**src/rtl/dma_read_arbiter.sv**
```systemverilog
// -----------------------------------------------------------------------------
// dma_read_arbiter
//
// Shares one DMA read port (addr/read/word/valid level handshake) between
// NUM_REQ requesters. Requests are served one at a time in round-robin order.
// The returned word goes only to the granted requester. ram_read is always
// low for at least one cycle between two transactions.
//
// Optional feature (compile-time macro DMA_ARB_TIMEOUT_EN):
//   Aborts a WAIT that lasts TIMEOUT_CYCLES cycles. The requester then gets
//   req_word = all ones, and the sticky flag timeout_err is set.
//
// Ports:
//   clk           system clock
//   rst           synchronous, active-high reset
//   req_addr      packed requester addresses, slice i = [i*RAM_WID +: RAM_WID]
//   req_read      per-requester read request (level)
//   req_word      returned word (shared, qualified by req_valid)
//   req_valid     per-requester completion, at most one bit high
//   ram_dma_addr  registered DMA address
//   ram_read      DMA read request
//   ram_word      DMA data
//   ram_valid     DMA data valid
//   grant         index of the current / last granted requester
//   busy          high whenever the arbiter is not idle
//   timeout_err   sticky timeout flag (only with DMA_ARB_TIMEOUT_EN)
// -----------------------------------------------------------------------------
module dma_read_arbiter #(
    parameter int NUM_REQ          = 2,
    parameter int RAM_WID          = 32,
    parameter int RAM_WORD_WID     = 16,
    parameter int TIMEOUT_CYCLES   = 255,
    parameter int TIMEOUT_CNTR_LEN = 8,
    localparam int GW              = (NUM_REQ > 1) ? $clog2(NUM_REQ) : 1
) (
`ifdef DMA_ARB_TIMEOUT_EN
    output logic                        timeout_err,
`endif
    input  logic                        clk,
    input  logic                        rst,
    input  logic [NUM_REQ*RAM_WID-1:0]  req_addr,
    input  logic [NUM_REQ-1:0]          req_read,
    output logic [RAM_WORD_WID-1:0]     req_word,
    output logic [NUM_REQ-1:0]          req_valid,
    output logic [RAM_WID-1:0]          ram_dma_addr,
    output logic                        ram_read,
    input  logic [RAM_WORD_WID-1:0]     ram_word,
    input  logic                        ram_valid,
    output logic [GW-1:0]               grant,
    output logic                        busy
);

    typedef enum logic [1:0] {ST_IDLE, ST_WAIT, ST_DONE} state_t;

    localparam logic [GW:0] NUM_REQ_W = (GW+1)'(NUM_REQ);

    state_t                  r_state;
    logic [GW-1:0]           r_last_grant;
    logic [GW-1:0]           r_grant;
    logic                    r_ram_read;
    logic [RAM_WID-1:0]      r_ram_dma_addr;
    logic [RAM_WORD_WID-1:0] r_req_word;
    logic [NUM_REQ-1:0]      r_req_valid;

    logic [RAM_WID-1:0]      w_addr_arr [NUM_REQ];
    logic [GW-1:0]           w_cand_idx [NUM_REQ];
    logic [NUM_REQ-1:0]      w_cand_ok;
    logic [NUM_REQ-1:0]      w_eligible;
    logic [NUM_REQ-1:0]      w_grant_onehot;
    logic                    w_pick_found;
    logic [GW-1:0]           w_pick_idx;
    logic                    w_grant_read;

    // Out-of-range parameter settings leave this marker block in the hierarchy.
    if (NUM_REQ < 2 || NUM_REQ > 4 || TIMEOUT_CYCLES < 1 || TIMEOUT_CNTR_LEN < 1) begin : g_unsupported_params
    end

    assign w_eligible   = req_read & ~r_req_valid;
    assign w_grant_read = req_read[r_grant];

    // Candidate gi is the requester (gi+1) places after the last grant,
    // wrapped modulo NUM_REQ. Candidate 0 therefore has the highest priority.
    for (genvar gi = 0; gi < NUM_REQ; gi++) begin : g_req
        localparam logic [GW:0] OFFS = (GW+1)'(gi + 1);
        logic [GW:0] w_sum;

        assign w_addr_arr[gi]     = req_addr[gi*RAM_WID +: RAM_WID];
        assign w_sum              = {1'b0, r_last_grant} + OFFS;
        assign w_cand_idx[gi]     = (w_sum >= NUM_REQ_W) ? GW'(w_sum - NUM_REQ_W) : GW'(w_sum);
        assign w_cand_ok[gi]      = w_eligible[w_cand_idx[gi]];
        assign w_grant_onehot[gi] = (r_grant == GW'(gi));
    end

    // Scan from the lowest priority upward, so the highest priority
    // (lowest offset) eligible candidate is the last one written.
    always_comb begin
        w_pick_found = 1'b0;
        w_pick_idx   = w_cand_idx[0];
        for (int k = NUM_REQ - 1; k >= 0; k--) begin
            if (w_cand_ok[k]) begin
                w_pick_found = 1'b1;
                w_pick_idx   = w_cand_idx[k];
            end
        end
    end

`ifdef DMA_ARB_TIMEOUT_EN
    localparam logic [TIMEOUT_CNTR_LEN-1:0] TMO_LAST = TIMEOUT_CNTR_LEN'(TIMEOUT_CYCLES - 1);
    logic [TIMEOUT_CNTR_LEN-1:0] r_to_cnt;
    logic                        r_timeout_err;
    assign timeout_err = r_timeout_err;
`endif

    always_ff @(posedge clk) begin
        if (rst) begin
            r_state        <= ST_IDLE;
            r_last_grant   <= GW'(NUM_REQ - 1);
            r_grant        <= '0;
            r_ram_read     <= 1'b0;
            r_ram_dma_addr <= '0;
            r_req_word     <= '0;
            r_req_valid    <= '0;
`ifdef DMA_ARB_TIMEOUT_EN
            r_to_cnt       <= '0;
            r_timeout_err  <= 1'b0;
`endif
        end else begin
            case (r_state)
                ST_IDLE: begin
                    // A valid still high from the previous transaction
                    // must not complete the next one, so hold off the grant.
                    if (w_pick_found && !ram_valid) begin
                        r_ram_dma_addr <= w_addr_arr[w_pick_idx];
                        r_ram_read     <= 1'b1;
                        r_grant        <= w_pick_idx;
                        r_state        <= ST_WAIT;
`ifdef DMA_ARB_TIMEOUT_EN
                        r_to_cnt       <= '0;
`endif
                    end
                end
                ST_WAIT: begin
                    // Data wins over a simultaneous abort.
                    if (ram_valid) begin
                        r_req_word  <= ram_word;
                        r_req_valid <= w_grant_onehot;
                        r_ram_read  <= 1'b0;
                        r_state     <= ST_DONE;
                    end else if (!w_grant_read) begin
                        r_ram_read   <= 1'b0;
                        r_last_grant <= r_grant;
                        r_state      <= ST_IDLE;
                    end
`ifdef DMA_ARB_TIMEOUT_EN
                    else if (r_to_cnt == TMO_LAST) begin
                        r_ram_read    <= 1'b0;
                        r_req_word    <= '1;
                        r_req_valid   <= w_grant_onehot;
                        r_timeout_err <= 1'b1;
                        r_state       <= ST_DONE;
                    end else begin
                        r_to_cnt <= r_to_cnt + 1'b1;
                    end
`endif
                end
                ST_DONE: begin
                    if (!w_grant_read) begin
                        r_req_valid  <= '0;
                        r_last_grant <= r_grant;
                        r_state      <= ST_IDLE;
                    end
                end
                default: r_state <= ST_IDLE;
            endcase
        end
    end

    assign req_word     = r_req_word;
    assign req_valid    = r_req_valid;
    assign ram_dma_addr = r_ram_dma_addr;
    assign ram_read     = r_ram_read;
    assign grant        = r_grant;
    assign busy         = (r_state != ST_IDLE);

endmodule

```
**config.mk**
```make
export PLATFORM = asap7
export DESIGN_NAME = dma_read_arbiter
export DESIGN_NICKNAME = d
export VERILOG_FILES = /design/src/rtl/dma_read_arbiter.sv
export SDC_FILE = /design/constraint.sdc
export NUM_CORES = 1
export LEC_CHECK = 0
export ABC_AREA = 1
export BUFFER_PORTS_ARGS = -buffer_cell BUFx2_ASAP7_75t_R
export CAP_MARGIN = 20
export CORE_ASPECT_RATIO = 1.75
export CORE_MARGIN = 1.2
export CORE_UTILIZATION = 42
export CORNER = TC
export CTS_CLUSTER_DIAMETER = 50
export DETAILED_ROUTE_END_ITERATION = 16
export PLACE_DENSITY = 0.71
export SLEW_MARGIN = 20
export SYNTH_ARGS = -nofsm -noshare
export SYNTH_HDL_FRONTEND = slang
export SYNTH_SLANG_ARGS = --single-unit
```
**constraint.sdc**
```tcl
# times in ps, capacitances in fF
create_clock -name clk -period 220 [get_ports clk]
set_input_delay 33 -clock clk [delete_from_list [all_inputs] [get_ports clk]]
set_output_delay 33 -clock clk [all_outputs]
set_load 0.5 [all_outputs]
```
==> results of run 1 <==
-- where the power goes --
group          internal (W)  switching (W)  leakage, nW
registers          0.000328     0.00000750         12.3
logic              0.000111       0.000123         40.5
clock network     0.0000694      0.0000903         1.04
-- repair_timing --
action                     CTS  global route
hold buffers                80             0
cloned                       0             2
resized for setup            0             7
hold endpoints to repair    48             0
setup endpoints to repair    1            17
setup buffers                1             1
-- worst max-delay path by stage --
stage / startpoint / end / slack [ps] / cells past startpoint
detailed placement: r_state[1] / ram_dma_addr[1] / 6 / 5
floorplan: r_state[1] / ram_dma_addr[21] / -0.3 / 6
global placement: req_valid[0] / ram_dma_addr[11] / 10 / 6
global route: req_valid[0] / ram_dma_addr[26] / 0.1 / 7
CTS: grant / grant / 7 / 2
finish: req_valid[0] / ram_dma_addr[1] / 2 / 6
-- Yosys cell counts, drive strengths merged --
cell type   n
AND2        2
AO21        1
AOI21      72
AOI211      1
BUF        21
DFFHQN     55
INV        60
MAJ         1
NAND2      43
NOR2        6
OA21       32
OAI21      34
OR2         1
OR3         2
-- area by class of cell --
type                    count  share of cell area (%)
flip-flops and latches     55                    25.9
inverters                  60                    4.80
repair buffers            236                    29.4
clock buffers               8                    1.39
multi-input cells         195                    34.0
well taps                  96                    4.52
-- state kept, by name, summed over array words and instances (netlist names) --
| signal | count |
|---|---|
| ram_dma_addr | 32 |
| req_word | 16 |
| r_state | 2 |
| req_valid | 2 |
| grant | 1 |
| r_last_grant | 1 |
| ram_read | 1 |
-- per-stage QoR --
stage / utilization [%] / instance area [um^2] / TNS [ps] / hold slack [ps] / power (W)
4_1_cts: 62.5 / 61.2 / 0 / 6.84 / 0.000730
5_1_grt: 63.2 / 61.9 / 0 / 6.26 / 0.000755
3_3_place_gp: 55.6 / 54.4 / 0 / 59.9 / 0.000552
2_1_floorplan: - / 42.8 / -4.24 / 41.1 / 0.000492
6_report: 63.2 / 61.9 / 0 / 7.30 / 0.000730
3_5_place_dp: 55.6 / 54.4 / 0 / 60.4 / 0.000554
-- kinds of logic (layout without fill, tap and decap cells) --
family / count (synthesis) / in the layout
AO/OA/AOI/OAI: 140 / 140
buffers and inverters: 81 / 304
flip-flops: 55 / 55
AND/OR/NAND/NOR: 54 / 54
adder cells (fa/ha/maj): 1 / 1
-- worst register-to-register path, stage delays in order (launching register included) --
cell and delay (ps):
DFFHQNx1 60, NAND2x1 19, INVx1 10, MAJx3 41, CKINVDCx8 26, NAND2x1 36
AOI21x1 14
-- layer usage --
layer | global-route usage, % | part of all wire, % | wire (um) | vias up
M6 | 0 | 0 | 0 | 0
M4 | 2.95 | 8.4 | 91 | 87
M7 | 0 | 0 | 0 | -
M2 | 15.3 | 31 | 341 | 1865
M1 | - | - | - | 1499
M3 | 17.8 | 51 | 550 | 221
M5 | 4.76 | 9.4 | 102 | 0
==> metrics, run 1 <==
Hold Path End r_state[0]; most frequent CP cell NAND2x1; Worst EP required approximately 270 ps; largest area contributor in the netlist DFFHQNx1; CP max FO 32; Slew @ Worst Pin approximately 92 ps; multi-input logic area 21.1 um^2; number of global-route vias before repair ~3800; die area 158 um^2; proportion of layout cells with a drive suffix above 1 52.3%; DP Cell Count between 500 and 600; final antenna-violating net count 0; final non-filler cell total 650; Post-DP HPWL between 800 and 900 um; DRT iter0 DRCs 31; most frequent cells in the layout 219 x BUFx2, 72 x AOI21x1, 55 x INVx1, 55 x DFFHQNx1, 39 x NAND2x1; WL final between 1000 and 1500 um; Critical R2R Launch req_valid[0]; Core Rows 48; PortBufs approximately 140; Cells after Synth 331; sequential area share after synthesis 37.5%; nets@finish 638; compound-cell area share of the yosys netlist 37.2%; worst skew pair latency just under 60 ps; Yosys warnings 1; Pwr Density 11800 nW/um^2; main area contributors after synthesis DFFHQNx1 38%, AOI21x1 20%, OAI21x1 9.3%; critical path, cell by cell NAND2x1, INVx1, MAJx3, CKINVDCx8, NAND2x1, AOI21x1; Synth-to-Final Area Change 44.9%; most common cell after layout, fill and taps aside BUFx2; Residual DRC 0; R2R cell count 6; average cell area after synthesis around 0.13 um^2; Net Count, Synth approximately 420; critical path endpoint category register; Reg area roughly 16 um^2; Hold Path Stages 3; XOR/XNOR share of the synthesized area 0%; RSZ-0062 raised after global routing false; Seq cells post-synth 55; Final Hold Fails 0; Via density 5.65; Clock Skew between 4 and 5 ps; post-synthesis simple-gate area fraction between 10% and 20%; crit-path leading delay family flip-flops; Place WS between 6 and 7 ps; GRT Util Overall under 10%; boundary pin count between 100 and 150; synthesized cell area about 43 um^2; Worst-path clk slew 29 ps; drt wl/cell ~1.7 um; antenna cell count 0; H-Tree Level Count 2; vias 3672; max-cap violation count 0; Buffers & Inverters on Critical Path 2; Final WS setup around 2.1 ps; gr ovfl total 0; area share of the largest cell type after synthesis about 38%; Register-to-Register Setup Slack roughly 2.1 ps; largest incremental delay on the critical path between 60 and 70 ps; first-pass GRT wire length between 1500 and 2000 um; worst hold path type in -> reg; RR Endpoint ram_dma_addr[1]; largest net degree at the start of global routing 39; Tcrit/Tclk final a little under 100%; Highest Clock Rate 4590 MHz; min Tclk post-route approximately 220 ps; status finished clean; slowest stage cell, crit path DFFHQNx1; startpoint types register; largest family of logic cells by synthesized area compound AO/OA/AOI/OAI gates; VDD IR max about 3500 uV; Pins Over Slew Limit 0; Placer Congestion 0.553; crit path DAT between 200 and 300 ps; FILL cells roughly 540; distinct cell type count after synthesis 24; Initial Util between 40% and 50%; Slew Limit Headroom between 70% and 80%; Worst Setup Path Type reg -> reg; Root Buffer BUFx4; adder and majority cell fraction of the synthesized area less than 1%; CTS max path bufs 2; CTS tree built; DIE WIDTH 10.0 um; Die Y 15.7 um; drt pass-1 iters 4; Inserted Clock Buffers 5; min-delay src rst; clock sink count between 50 and 60; core area 98.0 um^2; final setup fails 0; P_leak 53.8 nW
Power figures use the tool's default switching activity.
==> inputs of run 2 (changes only) <==
--- a/config.mk
+++ b/config.mk
@@ -9,12 +9,12 @@
 export BUFFER_PORTS_ARGS = -buffer_cell BUFx2_ASAP7_75t_R
 export CAP_MARGIN = 20
 export CORE_ASPECT_RATIO = 1.75
-export CORE_MARGIN = 1.2
-export CORE_UTILIZATION = 42
+export CORE_UTILIZATION = 31
 export CORNER = TC
 export CTS_CLUSTER_DIAMETER = 50
+export CTS_CLUSTER_SIZE = 40
 export DETAILED_ROUTE_END_ITERATION = 16
-export PLACE_DENSITY = 0.71
+export PLACE_DENSITY = 0.55
 export SLEW_MARGIN = 20
 export SYNTH_ARGS = -nofsm -noshare
 export SYNTH_HDL_FRONTEND = slang
==> run 2 against run 1 <==
  * Global-route usage down 1.2 points
  * Fmax up 2.0%
  * Sequential power about the same
  * Largest power group unchanged
==> metrics, run 2 (synthesis gave the netlist of run 1 again) <==
Pwr Density 11700 nW/um^2 (-0.72%); Post-DP HPWL 831 um (+3.5%); die area 191 um^2 (+21%); Die Y 17.5 um (+11%); GRT Util Overall 7.17% (-1.2 points); H-Tree Level Count 2 (unchanged); min Tclk post-route 214 ps (-4.26 ps); Final WS setup 6.38 ps (+4.26 ps); crit path from req_valid[1]; CTS max path bufs 2 (unchanged); max reg flops 32 (unchanged); FILL cells 727 (+34%); vias 3578 (-2.6%); crit path DAT 260 ps (-4 ps); CP max FO 13 (-59%); proportion of layout cells with a drive suffix above 1 52.5% (+0.17 points); Critical R2R Launch req_valid[1]; clock power share 21.9% (about the same); max-cap violation count 0 (unchanged); Pins Over Slew Limit 0 (unchanged); drt wl/cell 1.59 um (-4.9%); number of global-route vias before repair 3956 (+3.6%); most frequent cells in the layout 219 x BUFx2, 72 x AOI21x1, 55 x INVx1, 55 x DFFHQNx1, 39 x NAND2x1; drt pass-1 iters 2 (-2); switching power total 0.000222 W (+0.54%); first-pass GRT wire length 1770 um (+3.4%); Worst EP required 266 ps (about the same); RR Endpoint ram_dma_addr[16]; Inserted Clock Buffers 5 (unchanged); WL final 1060 um (-1.9%); VDD IR max 4380 uV (+26%); Register-to-Register Setup Slack 6 ps (+4 ps); startpoint types register; Slew @ Worst Pin 69.0 ps (-23.4 ps); sw frac 30.2% (-0.071 points); Slew Limit Headroom 78.4% (+7.3 points); Reg area 16.0 um^2 (unchanged); worst hold path type in -> reg; antenna cell count 0 (unchanged); Placer Congestion 0.526 (-4.9%); nets@finish 640 (+0.31%); largest net degree at the start of global routing 44 (+13%); most common cell after layout, fill and taps aside BUFx2; multi-input logic area 21.1 um^2 (+0.28%); Comb power frac 32.5% (+0.4 points); boundary pin count 138 (unchanged); DIE WIDTH 10.9 um (+8.5%); Worst-path clk slew 30 ps (about the same); R2R cell count 5 (-1); core area 135 um^2 (+38%); PortBufs 137 (unchanged); crit path to ram_dma_addr[16]; P_int 0.000513 W (+0.88%); Initial Util 31.5% (-12 points); largest incremental delay on the critical path 65 ps (+5 ps); critical path, cell by cell NAND2x2, MAJx3, BUFx3, AOI21x1, AOI21x1; RSZ-0062 raised after global routing true; Buffers & Inverters on Critical Path 1 (-1); Hold Path Stages 3 (unchanged); setup TNS 0 ps (unchanged); critical path endpoint category register; clock sink count 55 (unchanged); sequential share of power 45.7% (-0.3 points); CP Depth 5 (-1); gr ovfl total 0 (unchanged); status finished clean; Clock Skew 3.92 ps (-0.481 ps); Residual DRC 0 (unchanged); Via density 5.34 (-5.5%); most frequent CP cell AOI21x1; DRT iter0 DRCs 17 (-45%); P_leak 54.9 nW (+1.9%); CTS tree built; crit-path leading delay family flip-flops; worst skew pair latency 59 ps (about the same); Highest Clock Rate 4680 MHz (+2.0%); final setup fails 0 (unchanged); Synth-to-Final Area Change 47.0%; Place WS 1.42 ps (-4.64 ps); Worst Setup Path Type reg -> reg; slowest stage cell, crit path DFFHQNx1; final antenna-violating net count 0 (unchanged); Root Buffer BUFx4; Tcrit/Tclk final 97.1% (-1.9 points); Final Hold Fails 0 (unchanged); Core Rows 57 (+19%)
run 2: worst min-delay path by stage:
stage | startpoint | endpoint | slack, ps
finish | rst | ram_read | 6
global route | rst | req_valid[1] | 4
CTS | rst | r_state[1] | 5
detailed placement | req_addr[12] | ram_dma_addr[12] | 60
global placement | req_addr[23] | ram_dma_addr[23] | 60
floorplan | req_addr[10] | ram_dma_addr[10] | 41
run 2: through the flow:
stage / instances / hold slack, ps / total power, W / cell area, um^2 / util [%]
after detailed placement: 581 / 60.3 / 0.000561 / 55.5 / 41.0
after CTS: 670 / 4.85 / 0.000739 / 62.3 / 46.0
after global routing: 670 / 3.76 / 0.000764 / 62.8 / 46.4
final: 670 / 6.30 / 0.000735 / 62.8 / 46.4
after global placement: 581 / 59.8 / 0.000558 / 55.5 / 41.0
after floorplan: 331 / 41.1 / 0.000492 / 42.8 / -
run 2: tightest hold or removal path, cell delays in order:
cell	delay [ps]
BUFx2	16
BUFx3	23
AOI21x1	9
run 2: power by group through the flow:
stage | Combinational (W) | Clock [W] | Sequential (W)
after global routing | 0.000253 | 0.000175 | 0.000337
final | 0.000239 | 0.000161 | 0.000336
after CTS | 0.000237 | 0.000166 | 0.000336
after floorplan | 0.000144 | 0 | 0.000348
after global placement | 0.000210 | 0 | 0.000349
after detailed placement | 0.000212 | 0 | 0.000349
run 2: timing repair:
item / 4_1_cts / 5_1_grt
pin swaps: 0 / 14
endpoints found under the setup margin: 1 / 29
resized for setup: 0 / 10
setup buffers: 1 / 0
hold buffers: 80 / 0
hold endpoints to repair: 48 / 0
run 2: cell type report:
cell class / instances / area share, %
well taps: 114 / 5.29
inverters: 60 / 4.41
flip-flops and latches: 55 / 25.5
multi-input cells: 195 / 33.6
repair buffers: 238 / 29.8
clock buffers: 8 / 1.37
run 2: routing by layer:
metal | part of all wire (%) | routed length (um) | GRT usage [%] | up-vias
M4 | 5.5 | 59 | 1.80 | 91
M7 | 0 | 0 | 0 | -
M1 | - | - | - | 1503
M3 | 53 | 568 | 16.7 | 178
M6 | 0 | 0 | 0 | 0
M5 | 7.7 | 82 | 3.50 | 0
M2 | 33 | 353 | 12.6 | 1806
==> inputs of run 3 (changes only) <==
--- a/config.mk
+++ b/config.mk
@@ -5,7 +5,6 @@
 export SDC_FILE = /design/constraint.sdc
 export NUM_CORES = 1
 export LEC_CHECK = 0
-export ABC_AREA = 1
 export BUFFER_PORTS_ARGS = -buffer_cell BUFx2_ASAP7_75t_R
 export CAP_MARGIN = 20
 export CORE_ASPECT_RATIO = 1.75
@@ -14,7 +13,7 @@
 export CTS_CLUSTER_DIAMETER = 50
 export CTS_CLUSTER_SIZE = 40
 export DETAILED_ROUTE_END_ITERATION = 16
-export PLACE_DENSITY = 0.55
+export PLACE_DENSITY = 0.56
 export SLEW_MARGIN = 20
 export SYNTH_ARGS = -nofsm -noshare
 export SYNTH_HDL_FRONTEND = slang
==> run 3 against run 2 <==
  * The flow now finishes with violations (negative setup slack)
  * Worst hold slack improved by 0.58 ps
  * Wire length is 2.2% higher
  * Core utilization is 2.0 points lower
  * Area after synthesis decreased by 7.0%
  * Clock skew down 0.40 ps
  * Synthesized cell count grew 1.2%
  * Die area shrank 6.0%
  * First-iteration DRC count rose to 2.6 times the previous value
  * Global-route usage fell by 0.065 points
  * Sequential share of layout area increased by 3.0 points
  * Register-to-register slack got worse by 18 ps
  * Total power shrank 1.9%
  * Largest power group unchanged
==> metrics, run 3 <==
multi-input logic area 19.2 um^2 (-9.0%); design area 56.3 um^2 (-10%); Worst Setup Path Type reg -> reg; startpoint types register; distinct cell type count after synthesis 19 (-21%); most common cell after layout, fill and taps aside BUFx2; Place WS -18.0 ps (-19.4 ps); CTS tree built; final hold slack 6.87 ps (+0.579 ps); first-pass GRT wire length 1600 um (-9.7%); Highest Clock Rate 4320 MHz (-7.7%); Synth-to-Final Area Change 41.6%; Root Buffer BUFx4; Die Y 17.0 um (-3.2%); Inserted Clock Buffers 5 (unchanged); RSZ-0062 raised after global routing true; Pwr Density 12800 nW/um^2 (+9.5%); Post-DP HPWL 815 um (-2.0%); Final WS setup -11.5 ps (-17.9 ps); Tcrit/Tclk final 105% (+8.1 points); Placer Congestion 0.540 (+2.8%); Slew Limit Headroom 82.1% (+3.6 points); Yosys warnings 1 (unchanged); antenna cell count 0 (unchanged); largest area contributor in the netlist DFFHQNx1; DIE WIDTH 10.6 um (-2.9%); RR Endpoint ram_dma_addr[31]; gr ovfl total 0 (unchanged); clock sink count 55 (unchanged); Post-synth top flop DFFHQNx1; crit path from req_valid[0]; synthesized cell area 39.7 um^2 (-7.0%); Pins Over Slew Limit 0 (unchanged); Cells after Synth 335 (+1.2%); area share of the largest cell type after synthesis 40.4% (+2.8 points); Core Rows 55 (-3.5%); core area 127 um^2 (-6.5%); final antenna-violating net count 0 (unchanged); Via density 5.67 (+6.1%); status finished, violations left; nets@finish 574 (-10%); Register-to-Register Setup Slack -11 ps (-18 ps); GRT Util Overall 7.10% (-0.065 points); Clock Skew 3.52 ps (-0.404 ps); min Tclk post-route 231 ps (+17.9 ps); sequential area share after synthesis 40.4% (+2.8 points); vias 3401 (-4.9%); drt wl/cell 1.81 um (+14%); Post-DP Area 53.1 um^2 (-4.3%); FILL cells 709 (-2.5%); largest net degree at the start of global routing 35 (-20%); top-count cell post-synth AO21x1; PortBufs 137 (unchanged); R2R cell count 5 (unchanged); Worst EP required 276 ps (+10 ps); failing checks negative setup slack; CTS max path bufs 2 (unchanged); DP Cell Count 577 (-0.69%); die area 179 um^2 (-6.0%); Post-synth top cells 67 x AO21x1, 57 x INVx1, 55 x DFFHQNx1, 51 x OA211x2, 34 x AND2x2; CP max FO 34 (+21); final setup fails 32 (+32); drt pass-1 iters 3 (+1); max-cap violation count 0 (unchanged); boundary pin count 138 (unchanged); Critical R2R Launch req_valid[0]; main area contributors after synthesis DFFHQNx1 40%, OA211x2 15%, AO21x1 15%; VDD IR max 4180 uV (-4.7%); number of global-route vias before repair 3455 (-13%); worst skew pair latency 59 ps (about the same); critical path endpoint category register; Net Count, Synth 420 (+0.96%); Initial Util 31.4% (-0.18 points); proportion of layout cells with a drive suffix above 1 60.2% (+7.7 points); max reg flops 32 (unchanged); Final Hold Fails 0 (unchanged); crit path DAT 288 ps (+28 ps); worst hold path type in -> reg; crit path to ram_dma_addr[31]; Seq cells post-synth 55 (unchanged); most frequent cells in the layout 136 x BUFx2, 67 x AO21x1, 55 x INVx1, 55 x DFFHQNx1, 51 x OA211x2; Reg area 16.0 um^2 (unchanged); DRT iter0 DRCs 45 (+28); average cell area after synthesis 0.119 um^2 (-8.1%); Slew @ Worst Pin 57.4 ps (-11.7 ps); Async SR Flop Fraction 0% (unchanged); final non-filler cell total 600 (-10%); P_leak 53.7 nW (-2.1%); Residual DRC 0 (unchanged); H-Tree Level Count 2 (unchanged); Worst-path clk slew 29 ps (about the same); WL final 1090 um (+2.2%)
-- run 3: cell types whose count changed after synthesis, moves of 16 or more --
cell / previous run / this run
OAI21x1: 34 / 0
OA211x2: 0 / 51
NAND2x1: 39 / 7
OR2x2: 1 / 17
AOI21x1: 72 / 3
OA21x2: 32 / 2
BUFx2: 2 / 22
AO21x1: 1 / 67
AND2x2: 2 / 34
-- run 3: report_power, final --
part | switching (W) | internal (W) | leakage [nW] | total, W
Combinational | 0.0000870 | 0.000133 | 40.3 | 0.000220
Clock | 0.0000946 | 0.0000707 | 1.12 | 0.000165
Sequential | 0.00000754 | 0.000328 | 12.3 | 0.000336
Total | 0.000189 | 0.000532 | 53.7 | 0.000721
-- run 3: critical path, cell delays in order, from the launching register on --
cell and delay [ps]:
DFFHQNx1 64, AO22x1 35, AND3x4 29, BUFx10 30, AO21x1 27, OA211x2 34
-- run 3: through the flow --
step | utilization (%) | TNS [ps] | power [W]
after global routing | 44.4 | -450 | 0.000746
final | 44.4 | -210 | 0.000721
after floorplan | - | -428 | 0.000484
after global placement | 41.9 | -480 | 0.000554
after detailed placement | 41.9 | -531 | 0.000555
after CTS | 43.5 | -143 | 0.000719
-- run 3: cell type report --
| type | instances | share of cell area [%] |
|---|---|---|
| multi-input cells | 195 | 34.1 |
| clock buffers | 7 | 1.48 |
| well taps | 110 | 5.70 |
| repair buffers | 174 | 25.4 |
| inverters | 58 | 4.61 |
| flip-flops and latches | 55 | 28.5 |
| clock inverters | 1 | 0.130 |
-- run 3: per-layer routing --
layer	vias up	global-route usage [%]	wire (um)
M1	1414	-	-
M2	1701	12.2	357
M3	196	15.7	553
M4	90	2.36	81
M5	0	4.21	94
M6	0	0	0
M7	-	0	0
-- run 3: logic make-up after synthesis --
| logic type | share of synthesized area [%] |
|---|---|
| simple gates | 15.7 |
| compound gates | 31.8 |
| buf+inv | 12.1 |
| flops | 40.4 |
-- run 3: worst min path at each step --
stage	cells past startpoint	to	from	slack [ps]
finish	3	req_valid[1]	rst	7
global route	3	req_valid[1]	rst	6
CTS	3	req_valid[1]	rst	5
detailed placement	2	req_valid[1]	rst	58
global placement	2	req_valid[1]	rst	58
floorplan	2	req_valid[0]	rst	54
-- run 3: what timing repair did --
| item | CTS | global route |
|---|---|---|
| pin swaps | 0 | 2 |
| cloned | 0 | 5 |
| resized for setup | 7 | 21 |
| setup buffers | 8 | 1 |
| endpoints found under the hold margin | 4 | 0 |
| hold buffers | 1 | 0 |
| endpoints found under the setup margin | 35 | 50 |
